File: src/rtl/multi_run_detector.sv
// multi_run_detector
// Multi-channel run-length detector. Every channel runs its own Moore FSM
// (IDLE -> RUN -> HIT -> HOLD). A channel flags a hit when it sees RUN_LEN
// consecutive valid samples equal to the selected polarity. The flag is either
// a one-cycle pulse (HIT only) or a held level (HIT or HOLD). A shared
// saturating counter totals hit events across all channels.
module multi_run_detector #(
    parameter int NUM_CH  = 4,
    parameter int RUN_LEN = 2,
    parameter int CNT_W   = 8
) (
    input  logic              clk,
    input  logic              rst,
    input  logic [NUM_CH-1:0] in,
    input  logic              in_valid,
    input  logic              polarity,
    input  logic              level_mode,
    input  logic              clr_cnt,
    output logic [NUM_CH-1:0] out,
    output logic [CNT_W-1:0]  hit_cnt
);

    // Run counter must hold the values 0..RUN_LEN.
    localparam int RC_W  = $clog2(RUN_LEN + 1);
    // Per-cycle hit sum holds 0..NUM_CH.
    localparam int SUM_W = $clog2(NUM_CH + 1);
    // Widened accumulator so the saturating add can never wrap.
    localparam int ACC_W = CNT_W + SUM_W;

    localparam logic [CNT_W-1:0] CNT_MAX     = '1;
    localparam logic [RC_W-1:0]  RC_ONE      = RC_W'(1);
    localparam logic [RC_W-1:0]  RC_RUN_LEN  = RC_W'(RUN_LEN);

    typedef enum logic [1:0] {
        S_IDLE = 2'd0,
        S_RUN  = 2'd1,
        S_HIT  = 2'd2,
        S_HOLD = 2'd3
    } state_t;

    // ------------------------------------------------------------------
    // Shared polarity tracking
    // ------------------------------------------------------------------
    logic pol_q_reg;
    logic pol_change;

    // Registered copy of polarity; a change restarts every channel.
    always_ff @(posedge clk) begin
        if (rst) begin
            pol_q_reg <= 1'b1;
        end else begin
            pol_q_reg <= polarity;
        end
    end

    // On a polarity change edge the samples are discarded, so it suppresses
    // both match and miss below.
    assign pol_change = (polarity != pol_q_reg);

    // ------------------------------------------------------------------
    // Per-channel FSMs
    // ------------------------------------------------------------------
    logic [NUM_CH-1:0] hit_flag;
    logic [NUM_CH-1:0] hold_flag;

    generate
        for (genvar gi = 0; gi < NUM_CH; gi++) begin : g_ch
            state_t          state_reg;
            state_t          state_next;
            logic [RC_W-1:0] rc_reg;
            logic [RC_W-1:0] rc_next;
            logic [RC_W-1:0] rc_plus;
            logic            match;
            logic            miss;

            assign match   = in_valid & ~pol_change & (in[gi] == pol_q_reg);
            assign miss    = in_valid & ~pol_change & (in[gi] != pol_q_reg);
            assign rc_plus = rc_reg + RC_ONE;

            // State and run counter registers for this channel.
            always_ff @(posedge clk) begin
                if (rst) begin
                    state_reg <= S_IDLE;
                    rc_reg    <= '0;
                end else begin
                    state_reg <= state_next;
                    rc_reg    <= rc_next;
                end
            end

            // Next-state logic; an invalid cycle freezes everything except
            // HIT, which always moves on so a pulse lasts a single cycle.
            always_comb begin
                state_next = state_reg;
                rc_next    = rc_reg;
                if (pol_change) begin
                    state_next = S_IDLE;
                    rc_next    = '0;
                end else begin
                    case (state_reg)
                        S_IDLE: begin
                            if (match) begin
                                rc_next    = RC_ONE;
                                state_next = (RUN_LEN == 1) ? S_HIT : S_RUN;
                            end
                        end
                        S_RUN: begin
                            if (match) begin
                                rc_next    = rc_plus;
                                state_next = (rc_plus == RC_RUN_LEN) ? S_HIT : S_RUN;
                            end else if (miss) begin
                                rc_next    = '0;
                                state_next = S_IDLE;
                            end
                        end
                        S_HIT: begin
                            if (miss) begin
                                rc_next    = '0;
                                state_next = S_IDLE;
                            end else begin
                                state_next = S_HOLD;
                            end
                        end
                        S_HOLD: begin
                            // rc stays at RUN_LEN while holding; it never wraps.
                            if (miss) begin
                                rc_next    = '0;
                                state_next = S_IDLE;
                            end
                        end
                        default: begin
                            rc_next    = '0;
                            state_next = S_IDLE;
                        end
                    endcase
                end
            end

            // Moore decode of the registered state.
            always_comb begin
                hit_flag[gi]  = (state_reg == S_HIT);
                hold_flag[gi] = (state_reg == S_HOLD);
            end
        end
    endgenerate

    // Output mode is applied combinationally so it takes effect immediately.
    always_comb begin
        if (level_mode) begin
            out = hit_flag | hold_flag;
        end else begin
            out = hit_flag;
        end
    end

    // ------------------------------------------------------------------
    // Shared saturating hit counter
    // ------------------------------------------------------------------
    logic [SUM_W-1:0] hit_sum;
    logic [ACC_W-1:0] cnt_wide;
    logic [CNT_W-1:0] hit_cnt_reg;
    logic [CNT_W-1:0] hit_cnt_next;

    // Number of channels sitting in HIT this cycle.
    always_comb begin
        hit_sum = '0;
        for (int c = 0; c < NUM_CH; c++) begin
            hit_sum = hit_sum + SUM_W'(hit_flag[c]);
        end
    end

    // Saturating accumulate; clear overrides any hits on the same edge.
    always_comb begin
        cnt_wide = ACC_W'(hit_cnt_reg) + ACC_W'(hit_sum);
        if (clr_cnt) begin
            hit_cnt_next = '0;
        end else if (cnt_wide > ACC_W'(CNT_MAX)) begin
            hit_cnt_next = CNT_MAX;
        end else begin
            hit_cnt_next = cnt_wide[CNT_W-1:0];
        end
    end

    // Counter register.
    always_ff @(posedge clk) begin
        if (rst) begin
            hit_cnt_reg <= '0;
        end else begin
            hit_cnt_reg <= hit_cnt_next;
        end
    end

    assign hit_cnt = hit_cnt_reg;

endmodule

File: config.mk
export PLATFORM = asap7
export DESIGN_NAME = multi_run_detector
export DESIGN_NICKNAME = d
export VERILOG_FILES = /design/src/rtl/multi_run_detector.sv
export SDC_FILE = /design/constraint.sdc
export NUM_CORES = 1
export LEC_CHECK = 0
export ABC_AREA = 1
export BUFFER_PORTS_ARGS = -buffer_cell BUFx2_ASAP7_75t_R
export CAP_MARGIN = 20
export CORE_ASPECT_RATIO = 0.7
export CORE_UTILIZATION = 30
export CORNER = BC
export CTS_CLUSTER_DIAMETER = 10
export DETAILED_ROUTE_END_ITERATION = 10
export GPL_ROUTABILITY_DRIVEN = 0
export GPL_TIMING_DRIVEN = 0
export PLACE_DENSITY = 0.56
export SYNTH_ARGS = -nofsm -noshare
export SYNTH_HDL_FRONTEND = slang
export SYNTH_SLANG_ARGS = --single-unit
File: constraint.sdc
# times in ps, capacitances in fF
create_clock -name clk -period 345 [get_ports clk]
set_input_delay 17.25 -clock clk [delete_from_list [all_inputs] [get_ports clk]]
set_output_delay 17.25 -clock clk [all_outputs]
set_load 5 [all_outputs]
Yosys cells after proc, flatten, opt, wreduce, memory -nomap -nowiden
Cells that the tools add are included.

word-level totals
  flip-flop bits (word level) = 25
  input port bits = 10
  output and inout bits = 12
  logic and storage cells = 107

operators by class
  add/subtract/negate cells = 8
  order comparisons = 1
  eq/ne operators = 29
  muxes and demuxes = 38
  bitwise logic cells = 11
  reduce and logical (&&, ||, !) cells = 10

operators with widths
  kind                                                                              count
  2-bit 2-to-1 mux                                                                  28
  2-bit case mux with 4 select lines                                                4
  2-bit == test (second input constant)                                             12
  2-bit case mux with 3 select lines                                                4
  2-bit OR reduction                                                                6
  8-bit by 3-bit adder with 9-bit output                                            1
  1-bit bitwise AND                                                                 9
  9-bit by 8-bit greater-than comparator with 1-bit output (second input constant)  1
  2-bit by 1-bit adder with 2-bit output (second input constant)                    4
  2-bit by 1-bit == test with 1-bit output (second input constant)                  4
  2-bit zero test                                                                   4
  8-bit 2-to-1 mux                                                                  1
  2-bit inequality test (second input constant)                                     4
  1-bit inequality test                                                             5
  1-bit == test                                                                     4
  4-bit 2-to-1 mux                                                                  1
  4-bit OR                                                                          1
  2-bit by 1-bit adder with 3-bit output                                            1
  3-bit by 1-bit adder with 3-bit output                                            1
  1-bit by 1-bit adder with 2-bit output                                            1
  1-bit NOT                                                                         1

Longest topological paths before layout
Gate-level depths: netlist of the first run.

  word-level depth = 7
  depth in mapped cells = 9
  depth with buffers taken out = 9

Worst setup path before layout of the first run
No wires, ideal clock.

  kind = reg2reg
  from = reg g_ch[2].state_reg[1]
  to = reg hit_cnt_reg[0], in the netlist hit_cnt[0]
  library setup time = 14.1 ps
  arrival time = 269.4 ps
  data required time = 330.9 ps
  slack = 61.5 ps
  stages on the path, launching flop included = 10
  path buffers = 1
  period minus slack after synthesis = 283.5 ps
  path through = DFFHQNx1 > BUFx2 > NOR2x1 > FAx1 > FAx1 > INVx1 > FAx1 > AND4x1 > NAND3x1 > AOI21x1

between the ends
  longest elaborated chain between the ends = 6

ends and longest elaborated chain
  element                                                   line  source
  start: declaration                                        68    state_t state_reg;
  start signal: assignment                                  86    state_reg <= state_next;
  2-bit == test (*)                                         141   hit_flag[gi] = (state_reg == S_HIT);
  2-bit by 1-bit adder with 3-bit output (*)                168   hit_sum = hit_sum + SUM_W'(hit_flag[c]);
  3-bit by 1-bit adder with 3-bit output (*)                168
  8-bit by 3-bit adder with 9-bit output (*)                174   cnt_wide = ACC_W'(hit_cnt_reg) + ACC_W'(hit_sum);
  9-bit by 8-bit greater-than comparator with 1-bit output  177   end else if (cnt_wide > ACC_W'(CNT_MAX)) begin
  8-bit 2-to-1 mux (*)                                      177
  end signal: assignment                                    189   hit_cnt_reg <= hit_cnt_next;
  end: declaration                                          161   logic [CNT_W-1:0] hit_cnt_reg;

Every way passes the cells marked *; elsewhere a longest branch is shown, timed or not.
A chain may end at the register's enable or synchronous reset.

Worst setup path after layout of the first run
  from = reg g_ch[2].state_reg[1]
  to = reg hit_cnt_reg[4], in the netlist hit_cnt[4]

The elaborated chain is that of the path after synthesis.

==> impl_metrics.csv, run 1 <==
group,metric,value,unit
status,status,"finished, final reports clean",
sta,rsz0062_at_grt,"false",
power,power_frac_seq,48.9,%
power,vdd_drop_max,2.012,mV
final_layout,multi_input_area,16.81,um2
grt,grt_pass1_vias,1764,
clock_tree,cts_buffer_depth,2,
synthesis,yosysSeqAreaShare,27.17,%
placed_design,port-buffer-count,21,
synthesis,synth_comb_area_leader,"simple AND/OR/NAND/NOR gates",
detailed_routing,ant_nets,0,
sta,hold_slack,6.514,ps
power,clockPowerShare,27.6,%
detailed_routing,route.m3.wl,216,um
final_layout,syn2layout_area_growth,14.13,%
sta,period_minus_slack,304.0,ps
floorplanning,core_area,87.95,um2
synthesis,synthTopCellsByArea,"DFFHQNx1 (27%), AOI21x1 (17%), NAND2x1 (7.5%)",
worst_setup_path,critPathMaxStageDelay,65,ps
synthesis,avgSynthCellArea,0.1225,um2
detailed_routing,drc,0,
sta,setup_viol,0,
detailed_routing,drt_wl_total,476,um
worst_setup_path,cp_data_required_time,377,ps
detailed_routing,vias,1829,
worst_hold_path,hold_class,"input pin to register",
detailed_routing,wl_m2,226,um
synthesis,async_reset_ff_share,0,%
synthesis,synth_seq_cells,25,
worst_setup_path,worstPathCellList,"BUFx2 -> NOR2x1 -> FAx1 -> FAx1 -> INVx1 -> FAx1 -> AND4x1 -> NAND3x1 -> AOI21x1",
synthesis,ys_warn_count,1,
floorplanning,rows,29,
sta,worst_slack,41.01,ps
detailed_routing,first_iter_violations,76,
power,p_leak,18.21,nW
power,combPwrFrac,23.5,%
power,switchingPower,0.07821,mW
worst_setup_path,critical_path.most_common_cell,"FAx1",
placed_design,hpwl,385.2,um
floorplanning,ios,22,
final_layout,fill_cells,445,
final_layout,final_util,34.81,%
placed_design,dp_slack,43.25,ps
worst_setup_path,crit_family,"adder cells",
synthesis,yosysTopAreaCellShare,27.17,%
synthesis,synth_cells,219,
clock_tree,postCtsSetupRepairBufs,0,
sta,final_hold_viol_count,0,
worst_setup_path,critPathLaunchType,"register",
final_layout,register_area,7.290,um2
floorplanning,die_area,131.8,um2
clock_tree,clock-sinks,25,
synthesis,synth_common_cells,"AOI21x1 (40), INVx1 (38), DFFHQNx1 (25), NAND2x1 (23), OAI21x1 (17)",
worst_setup_path,critPathSlowestCell,"FAx1",
clock_tree,cts_tree,"built",
synthesis,synth-compound-area-share,27.17,%
clock_tree,root_buffer,"BUFx4",
synthesis,syn-num-nets,232,
worst_setup_path,path_max_fanout,6,
synthesis,synth_xor_area_share,6.033,%
sta,maxSlewViolCount,0,
clock_tree,ctsResizeCount,0,
flow_run,cap_violations,0,
grt,grt_pass1_wl,824,um
synthesis,ys.flop_type,"DFFHQNx1",
worst_setup_path,cp-end-kind,"register",
worst_setup_path,arrival,336,ps
worst_setup_path,critical_path_buf_inv_count,2,
sta,finalSetupTns,0,ps
floorplanning,die_x,13.30,um
sta,clock_skew,2.620,ps
detailed_routing,firstDrtPassIters,2,
detailed_routing,viasPerCell,6.016,
detailed_routing,routedWlPerCell,1.566,um
grt,grt_max_degree,17,
worst_setup_path,worstSetupPathType,"register to register",
floorplanning,initial_utilization,30.50,%
clock_tree,clk_latency,42,ps
detailed_routing,wl_m4,16,um
final_layout,stdcell_count,304,
clock_tree,numCtsBuffers,3,
power,p_sw_share,33.93,%
final_layout,num-nets-final,260,
synthesis,yosysMostFrequentCell,"AOI21x1",
synthesis,synth_fa_ha_area_share,2.283,%
sta,min_period_over_period,88.11,%
grt,gr-total-overflow,0,
grt,grtUsageTotal,4.797,%
sta,max_freq,3290,MHz
power,p_per_area,7528,nW/um2
placed_design,dp_cells,298,
detailed_routing,top_layer_used,"M5",
synthesis,synth_cell_types,24,
sta,tightest_slew,69.38,ps
synthesis,syn_area,26.83,um2
sta,relSlewSlack,78.32,%
clock_tree,h-tree-depth,1,
synthesis,synth_largest_area_cell,"DFFHQNx1",
power,internal_power,0.1523,mW
floorplanning,fp.dieH,9.911,um
clock_tree,holdBufCountCts,2,
clock_tree,clkSlewWorstSetupHoldPaths,23,ps
synthesis,synthSimpleGateAreaFrac,27.17,%
final_layout,drive_above_1_share,23.17,%
final_layout,diodes,0,
## path summary, 6_finish.rpt
kind	from	end	cells after the start	slack, ps
worst min register to register	hit_cnt[7]$_SDFF_PP0_	hit_cnt[7]$_SDFF_PP0_	1	37
worst max register to register	g_ch[2].state_reg[1]$_SDFFE_PP0P_	hit_cnt[4]$_SDFF_PP0_	9	41
worst max-delay path	g_ch[2].state_reg[1]$_SDFFE_PP0P_	hit_cnt[4]$_SDFF_PP0_	9	41
worst min-delay path	rst	pol_q_reg$_SDFF_PP1_	3	7
## per-stage QoR
stage / total power, mW / cell area [um2]
2_1_floorplan: 0.1631 / 26.83
3_3_place_gp: 0.1711 / 30.05
3_5_place_dp: 0.1712 / 30.05
4_1_cts: 0.2325 / 30.62
5_1_grt: 0.2387 / 30.62
6_report: 0.2305 / 30.62
## power groups by stage
stage	clock (mW)	sequential, mW	combinational (mW)
2_1_floorplan	0	0.117	0.0460
3_3_place_gp	0	0.117	0.0538
3_5_place_dp	0	0.117	0.0538
4_1_cts	0.0653	0.113	0.0544
5_1_grt	0.0688	0.113	0.0568
6_report	0.0635	0.113	0.0542
## routing by layer
| layer | vias to the layer above | GRT usage [%] |
|---|---|---|
| M2 | 992 | 11.88 |
| M6 | 0 | 0 |
| M4 | 21 | 1.232 |
| M1 | 758 | - |
| M5 | 0 | 1.307 |
| M3 | 58 | 8.947 |
| M7 | - | 0 |
## layout by cell type (no fill, tap or decap), types with 7 or more instances in the layout
cell type   n
XOR2x2      9
AND3x1      9
AOI21x1    40
NOR3x1      8
OAI21x1    17
INVx1      38
DFFHQNx1   25
NAND2x1    23
OR4x1       8
BUFx2      26
NOR2x1      7
## logic make-up after synthesis
group,after synthesis
AOI/OAI and AO/OA,63
and+or+nand+nor,69
xor gates and xnor gates,10
DFF,25
buffers and inverters,49
adders and majority gates,3
## final cells by class
| cell class | instances | area share, % |
|---|---|---|
| multi-input combinational | 145 | 54.90 |
| clock inverter | 1 | 0.3810 |
| inverter | 42 | 6.286 |
| timing repair buffer | 23 | 5.476 |
| buffer | 7 | 2.619 |
| tap | 58 | 5.524 |
| clock buffer | 3 | 1.000 |
| sequential | 25 | 23.81 |
## worst reg2reg max path: cells and delay by family, from the launching register on
kind            cells  stage delay [ps]
fa+ha+maj           3              119
simple gates        3               82
buf+inv             2               41
flops               1               38
compound gates      1               14
Power figures use the tool's default switching activity.
==> run 2, diff against run 1 <==
--- a/config.mk
+++ b/config.mk
@@ -6,16 +6,16 @@
 export NUM_CORES = 1
 export LEC_CHECK = 0
 export ABC_AREA = 1
-export BUFFER_PORTS_ARGS = -buffer_cell BUFx2_ASAP7_75t_R
 export CAP_MARGIN = 20
 export CORE_ASPECT_RATIO = 0.7
 export CORE_UTILIZATION = 30
 export CORNER = BC
 export CTS_CLUSTER_DIAMETER = 10
 export DETAILED_ROUTE_END_ITERATION = 10
+export DONT_BUFFER_PORTS = 1
 export GPL_ROUTABILITY_DRIVEN = 0
 export GPL_TIMING_DRIVEN = 0
-export PLACE_DENSITY = 0.56
+export PLACE_DENSITY = 0.54
 export SYNTH_ARGS = -nofsm -noshare
 export SYNTH_HDL_FRONTEND = slang
 export SYNTH_SLANG_ARGS = --single-unit
==> impl_metrics.csv, run 2 (synthesized netlist as in run 1, its figures left out) <==
group,metric,value,unit
floorplanning,ios,22,
sta,period_minus_slack,301.6,ps
sta,finalSetupTns,0,ps
floorplanning,die_area,131.8,um2
final_layout,final_util,33.45,%
sta,setup_viol,0,
clock_tree,cts_buffer_depth,2,
clock_tree,clkSlewWorstSetupHoldPaths,22,ps
sta,clock_skew,2.788,ps
clock_tree,clk_latency,41,ps
worst_setup_path,path_max_fanout,6,
clock_tree,ctsResizeCount,0,
detailed_routing,firstDrtPassIters,3,
final_layout,stdcell_count,286,
power,vdd_drop_max,2.297,mV
flow_run,cap_violations,0,
final_layout,syn2layout_area_growth,9.675,%
sta,relSlewSlack,77.93,%
sta,rsz0062_at_grt,"false",
detailed_routing,first_iter_violations,59,
worst_setup_path,critPathMaxStageDelay,64,ps
sta,tightest_slew,70.62,ps
status,status,"finished, final reports clean",
clock_tree,postCtsSetupRepairBufs,0,
grt,grt_pass1_vias,1652,
floorplanning,core_area,87.95,um2
clock_tree,root_buffer,"BUFx4",
final_layout,num-nets-final,242,
detailed_routing,wl_m2,215,um
detailed_routing,vias,1730,
grt,grt_pass1_wl,778,um
floorplanning,die_x,13.30,um
sta,final_hold_viol_count,0,
final_layout,drive_above_1_share,17.11,%
sta,max_freq,3315,MHz
placed_design,hpwl,362.2,um
floorplanning,initial_utilization,30.50,%
placed_design,dp_cells,277,
final_layout,diodes,0,
placed_design,port-buffer-count,0,
detailed_routing,ant_nets,0,
sta,maxSlewViolCount,0,
detailed_routing,route.m3.wl,204,um
worst_setup_path,arrival,332,ps
grt,grtUsageTotal,4.529,%
detailed_routing,drt_wl_total,456,um
worst_setup_path,worstSetupPathType,"register to register",
detailed_routing,viasPerCell,6.049,
worst_setup_path,critPathSlowestCell,"FAx1",
worst_hold_path,hold_class,"input pin to register",
clock_tree,numCtsBuffers,3,
final_layout,fill_cells,417,
worst_setup_path,worstPathCellList,"BUFx2 -> NOR2x1 -> FAx1 -> FAx1 -> INVx1 -> FAx1 -> AND4x1 -> NAND3x1 -> AOI21x1",
floorplanning,fp.dieH,9.911,um
sta,min_period_over_period,87.43,%
final_layout,register_area,7.290,um2
detailed_routing,drc,0,
detailed_routing,wl_m4,23,um
final_layout,final_cell_mix,"AOI21x1 (40), INVx1 (38), DFFHQNx1 (25), NAND2x1 (23), OAI21x1 (17)",
power,p_per_area,8175,nW/um2
worst_setup_path,critical_path.most_common_cell,"FAx1",
final_layout,multi_input_area,16.81,um2
worst_setup_path,cp_data_required_time,376,ps
detailed_routing,routedWlPerCell,1.594,um
final_layout,final_common_cell,"AOI21x1",
grt,gr-total-overflow,0,
worst_setup_path,cp-end-kind,"register",
clock_tree,holdBufCountCts,5,
grt,grt_max_degree,15,
power,p_leak,17.26,nW
floorplanning,rows,29,
clock_tree,h-tree-depth,1,
clock_tree,cts_tree,"built",
worst_setup_path,critPathLaunchType,"register",
clock_tree,clock-sinks,25,
==> run 2: cell types whose count changed in the layout (fill, tap and decap cells not counted), sizes merged <==
cell  delta
BUF     -17
INV      -1
==> run 2: critical path: cells and delay by family (launching register included) <==
kind            cells  cell delay, ps
buf+inv             2              40
fa+ha+maj           3             117
compound gates      1              14
flops               1              38
simple gates        3              81
==> run 2: power breakdown <==
part	switching, mW	internal (mW)
logic	0.0352	0.0162
registers	0.00188	0.111
clock network	0.0357	0.0406
==> run 2: worst paths after layout <==
kind                                                   startpoint                                end  slack (ps)  cells after the start
worst max-delay path            g_ch[2].state_reg[1]$_SDFFE_PP0P_              hit_cnt[0]$_SDFF_PP0_          43                      9
worst min register to register              hit_cnt[7]$_SDFF_PP0_              hit_cnt[7]$_SDFF_PP0_          37                      1
worst max register to register  g_ch[2].state_reg[1]$_SDFFE_PP0P_              hit_cnt[0]$_SDFF_PP0_          43                      9
worst min-delay path                                     in_valid  g_ch[0].state_reg[0]$_SDFFE_PP0P_           2                      3
==> run 2: final cells by class <==
type                    instances  share of cell area [%]
inverters                      42                   6.541
flip-flops and latches         25                   24.78
plain buffers                   7                   2.725
repair buffers                  5                   1.239
multi-input cells             145                   57.14
clock buffers                   4                   1.834
well taps                      58                   5.748
==> run 2: through the flow <==
step	power, mW	hold slack, ps	area (um2)	setup WS (ps)
after floorplan	0.1631	21.80	26.83	61.53
after global placement	0.1680	22.17	28.52	45.12
after detailed placement	0.1677	22.17	28.52	43.90
after CTS	0.2436	0.9103	29.42	41.35
after global routing	0.2485	1.600	29.42	25.85
final	0.2405	1.617	29.42	43.38
==> run 2: metal layers <==
metal	track usage, %	vias up	share of wire, %
M7	0	-	0
M6	0	0	0
M5	0.7972	0	2.9
M4	1.593	16	5.0
M3	8.166	52	45
M2	11.52	940	47
M1	-	722	-
==> run 3, diff against run 2 <==
--- a/config.mk
+++ b/config.mk
@@ -14,7 +14,7 @@
 export DETAILED_ROUTE_END_ITERATION = 10
 export DONT_BUFFER_PORTS = 1
 export GPL_ROUTABILITY_DRIVEN = 0
-export GPL_TIMING_DRIVEN = 0
+export GPL_TIMING_DRIVEN = 1
 export PLACE_DENSITY = 0.54
 export SYNTH_ARGS = -nofsm -noshare
 export SYNTH_HDL_FRONTEND = slang
==> impl_metrics.csv, run 3 (synthesized netlist as in run 1, its figures left out) <==
group,metric,value,unit
status,status,"finished, final reports clean",
clock_tree,clk_latency,41,ps
grt,grt_pass1_wl,780,um
detailed_routing,wl_m2,212,um
final_layout,diodes,0,
detailed_routing,viasPerCell,6.065,
worst_hold_path,hold_class,"input pin to register",
floorplanning,initial_utilization,30.50,%
detailed_routing,routedWlPerCell,1.645,um
worst_hold_path,hold_path_depth,3,
sta,hold_slack,3.033,ps
floorplanning,ios,22,
worst_setup_path,r2r_cells,8,
clock_tree,holdBufCountCts,5,
final_layout,drive_above_1_share,14.48,%
clock_tree,h-tree-depth,1,
detailed_routing,drt_wl_total,459,um
grt,grt_pass1_vias,1621,
sta,rsz0062_at_grt,"false",
final_layout,fill_cells,411,
worst_setup_path,worstSetupPathType,"register to register",
worst_setup_path,path_max_fanout,6,
sta,maxSlewViolCount,0,
worst_setup_path,cp_data_required_time,377,ps
power,vdd_drop_max,4.559,mV
placed_design,port-buffer-count,0,
worst_setup_path,cp-end-kind,"register",
final_layout,final_common_cell,"AOI21x1",
placed_design,place_area,27.72,um2
power,p_per_area,8335,nW/um2
detailed_routing,firstDrtPassIters,2,
detailed_routing,wl_m4,29,um
worst_setup_path,critPathLaunchType,"register",
final_layout,num-nets-final,235,
grt,grt_max_degree,26,
floorplanning,rows,29,
sta,final_hold_viol_count,0,
clock_tree,clock-sinks,25,
detailed_routing,first_iter_violations,41,
sta,relSlewSlack,67.86,%
worst_hold_path,holdPathEnd,"hit_cnt[2]$_SDFF_PP0_",
worst_hold_path,min_from,"clr_cnt",
detailed_routing,ant_nets,0,
final_layout,final_cell_mix,"AOI21x1 (40), INVx1 (38), DFFHQNx1 (25), NAND2x1 (23), OAI21x1 (17)",
sta,finalSetupTns,0,ps
clock_tree,numCtsBuffers,3,
worst_setup_path,arrival,337,ps
clock_tree,postCtsSetupRepairBufs,0,
clock_tree,root_buffer,"BUFx4",
clock_tree,clkSlewWorstSetupHoldPaths,21,ps
sta,period_minus_slack,304.9,ps
flow_run,cap_violations,0,
grt,gr-total-overflow,0,
final_layout,syn2layout_area_growth,6.685,%
detailed_routing,vias,1692,
sta,clock_skew,1.924,ps
floorplanning,fp.dieH,9.911,um
detailed_routing,route.m3.wl,199,um
clock_tree,cts_tree,"built",
worst_setup_path,worstReg2RegStart,"g_ch[2].state_reg[1]$_SDFFE_PP0P_",
worst_setup_path,startpoint,"g_ch[2].state_reg[1]$_SDFFE_PP0P_",
clock_tree,ctsResizeCount,0,
floorplanning,die_area,131.8,um2
sta,max_freq,3280,MHz
placed_design,hpwl,362,um
final_layout,stdcell_area,28.62,um2
worst_setup_path,r2r-end,"hit_cnt[4]$_SDFF_PP0_",
power,p_leak,16.37,nW
grt,grtUsageTotal,4.640,%
worst_setup_path,r2r_slack,40,ps
sta,tightest_slew,102.9,ps
floorplanning,core_area,87.95,um2
sta,min_period_over_period,88.37,%
floorplanning,die_x,13.30,um
detailed_routing,top_layer_used,"M5",
clock_tree,cts_buffer_depth,2,
sta,setup_viol,0,
detailed_routing,drc,0,
## run 3: cell count changes in the layout (fill, tap and decap cells not counted), sizes merged
cell and change:
BUF -7
## run 3: worst max path at each step
| stage | endpoint | slack [ps] | depth (start not counted) |
|---|---|---|---|
| floorplan | hit_cnt[0]$_SDFF_PP0_ | 62 | 9 |
| global placement | hit_cnt[1]$_SDFF_PP0_ | 45 | 8 |
| detailed placement | hit_cnt[3]$_SDFF_PP0_ | 42 | 8 |
| CTS | hit_cnt[0]$_SDFF_PP0_ | 40 | 8 |
| global route | hit_cnt[2]$_SDFF_PP0_ | 27 | 8 |
| finish | hit_cnt[4]$_SDFF_PP0_ | 40 | 8 |
## run 3: routing by layer
layer,GRT usage [%],up-vias
M1,-,708
M2,11.47,895
M3,8.095,73
M4,2.194,16
M5,0.9566,0
M6,0,0
M7,0,-
## run 3: metrics by stage
| step | worst slack (ps) | utilization (%) | power (mW) | std cells |
|---|---|---|---|---|
| 2_1_floorplan | 61.53 | - | 0.1631 | 219 |
| 3_3_place_gp | 44.57 | 31.52 | 0.1641 | 270 |
| 3_5_place_dp | 41.89 | 31.52 | 0.1638 | 270 |
| 4_1_cts | 40.43 | 32.54 | 0.2399 | 279 |
| 5_1_grt | 26.80 | 32.54 | 0.2454 | 279 |
| 6_report | 40.11 | 32.54 | 0.2386 | 279 |
## run 3: power by group
part	switching (mW)	internal, mW	total (mW)	leakage [nW]
Clock	0.0372	0.0406	0.0778	0.457
Combinational	0.0341	0.0133	0.0473	11.8
Sequential	0.00245	0.111	0.113	4.09
Total	0.0737	0.165	0.239	16.4
## run 3: worst max-delay path, stage by stage, from the launching register on
cell and delay [ps]:
DFFHQNx1 59, NOR2x1 24, FAx1 65, FAx1 23
INVx1 18, FAx1 29, AND4x1 36, NAND3x1 26
AOI21x1 14
## run 3: final cells by class
cell class	count	area, um2	area share (%)
Sequential cell	25	7.290	25.47
Tap cell	58	1.691	5.909
Multi-Input combinational cell	145	16.81	58.74
Inverter	42	1.925	6.724
Clock buffer	4	0.5395	1.885
Timing Repair Buffer	5	0.3645	1.274
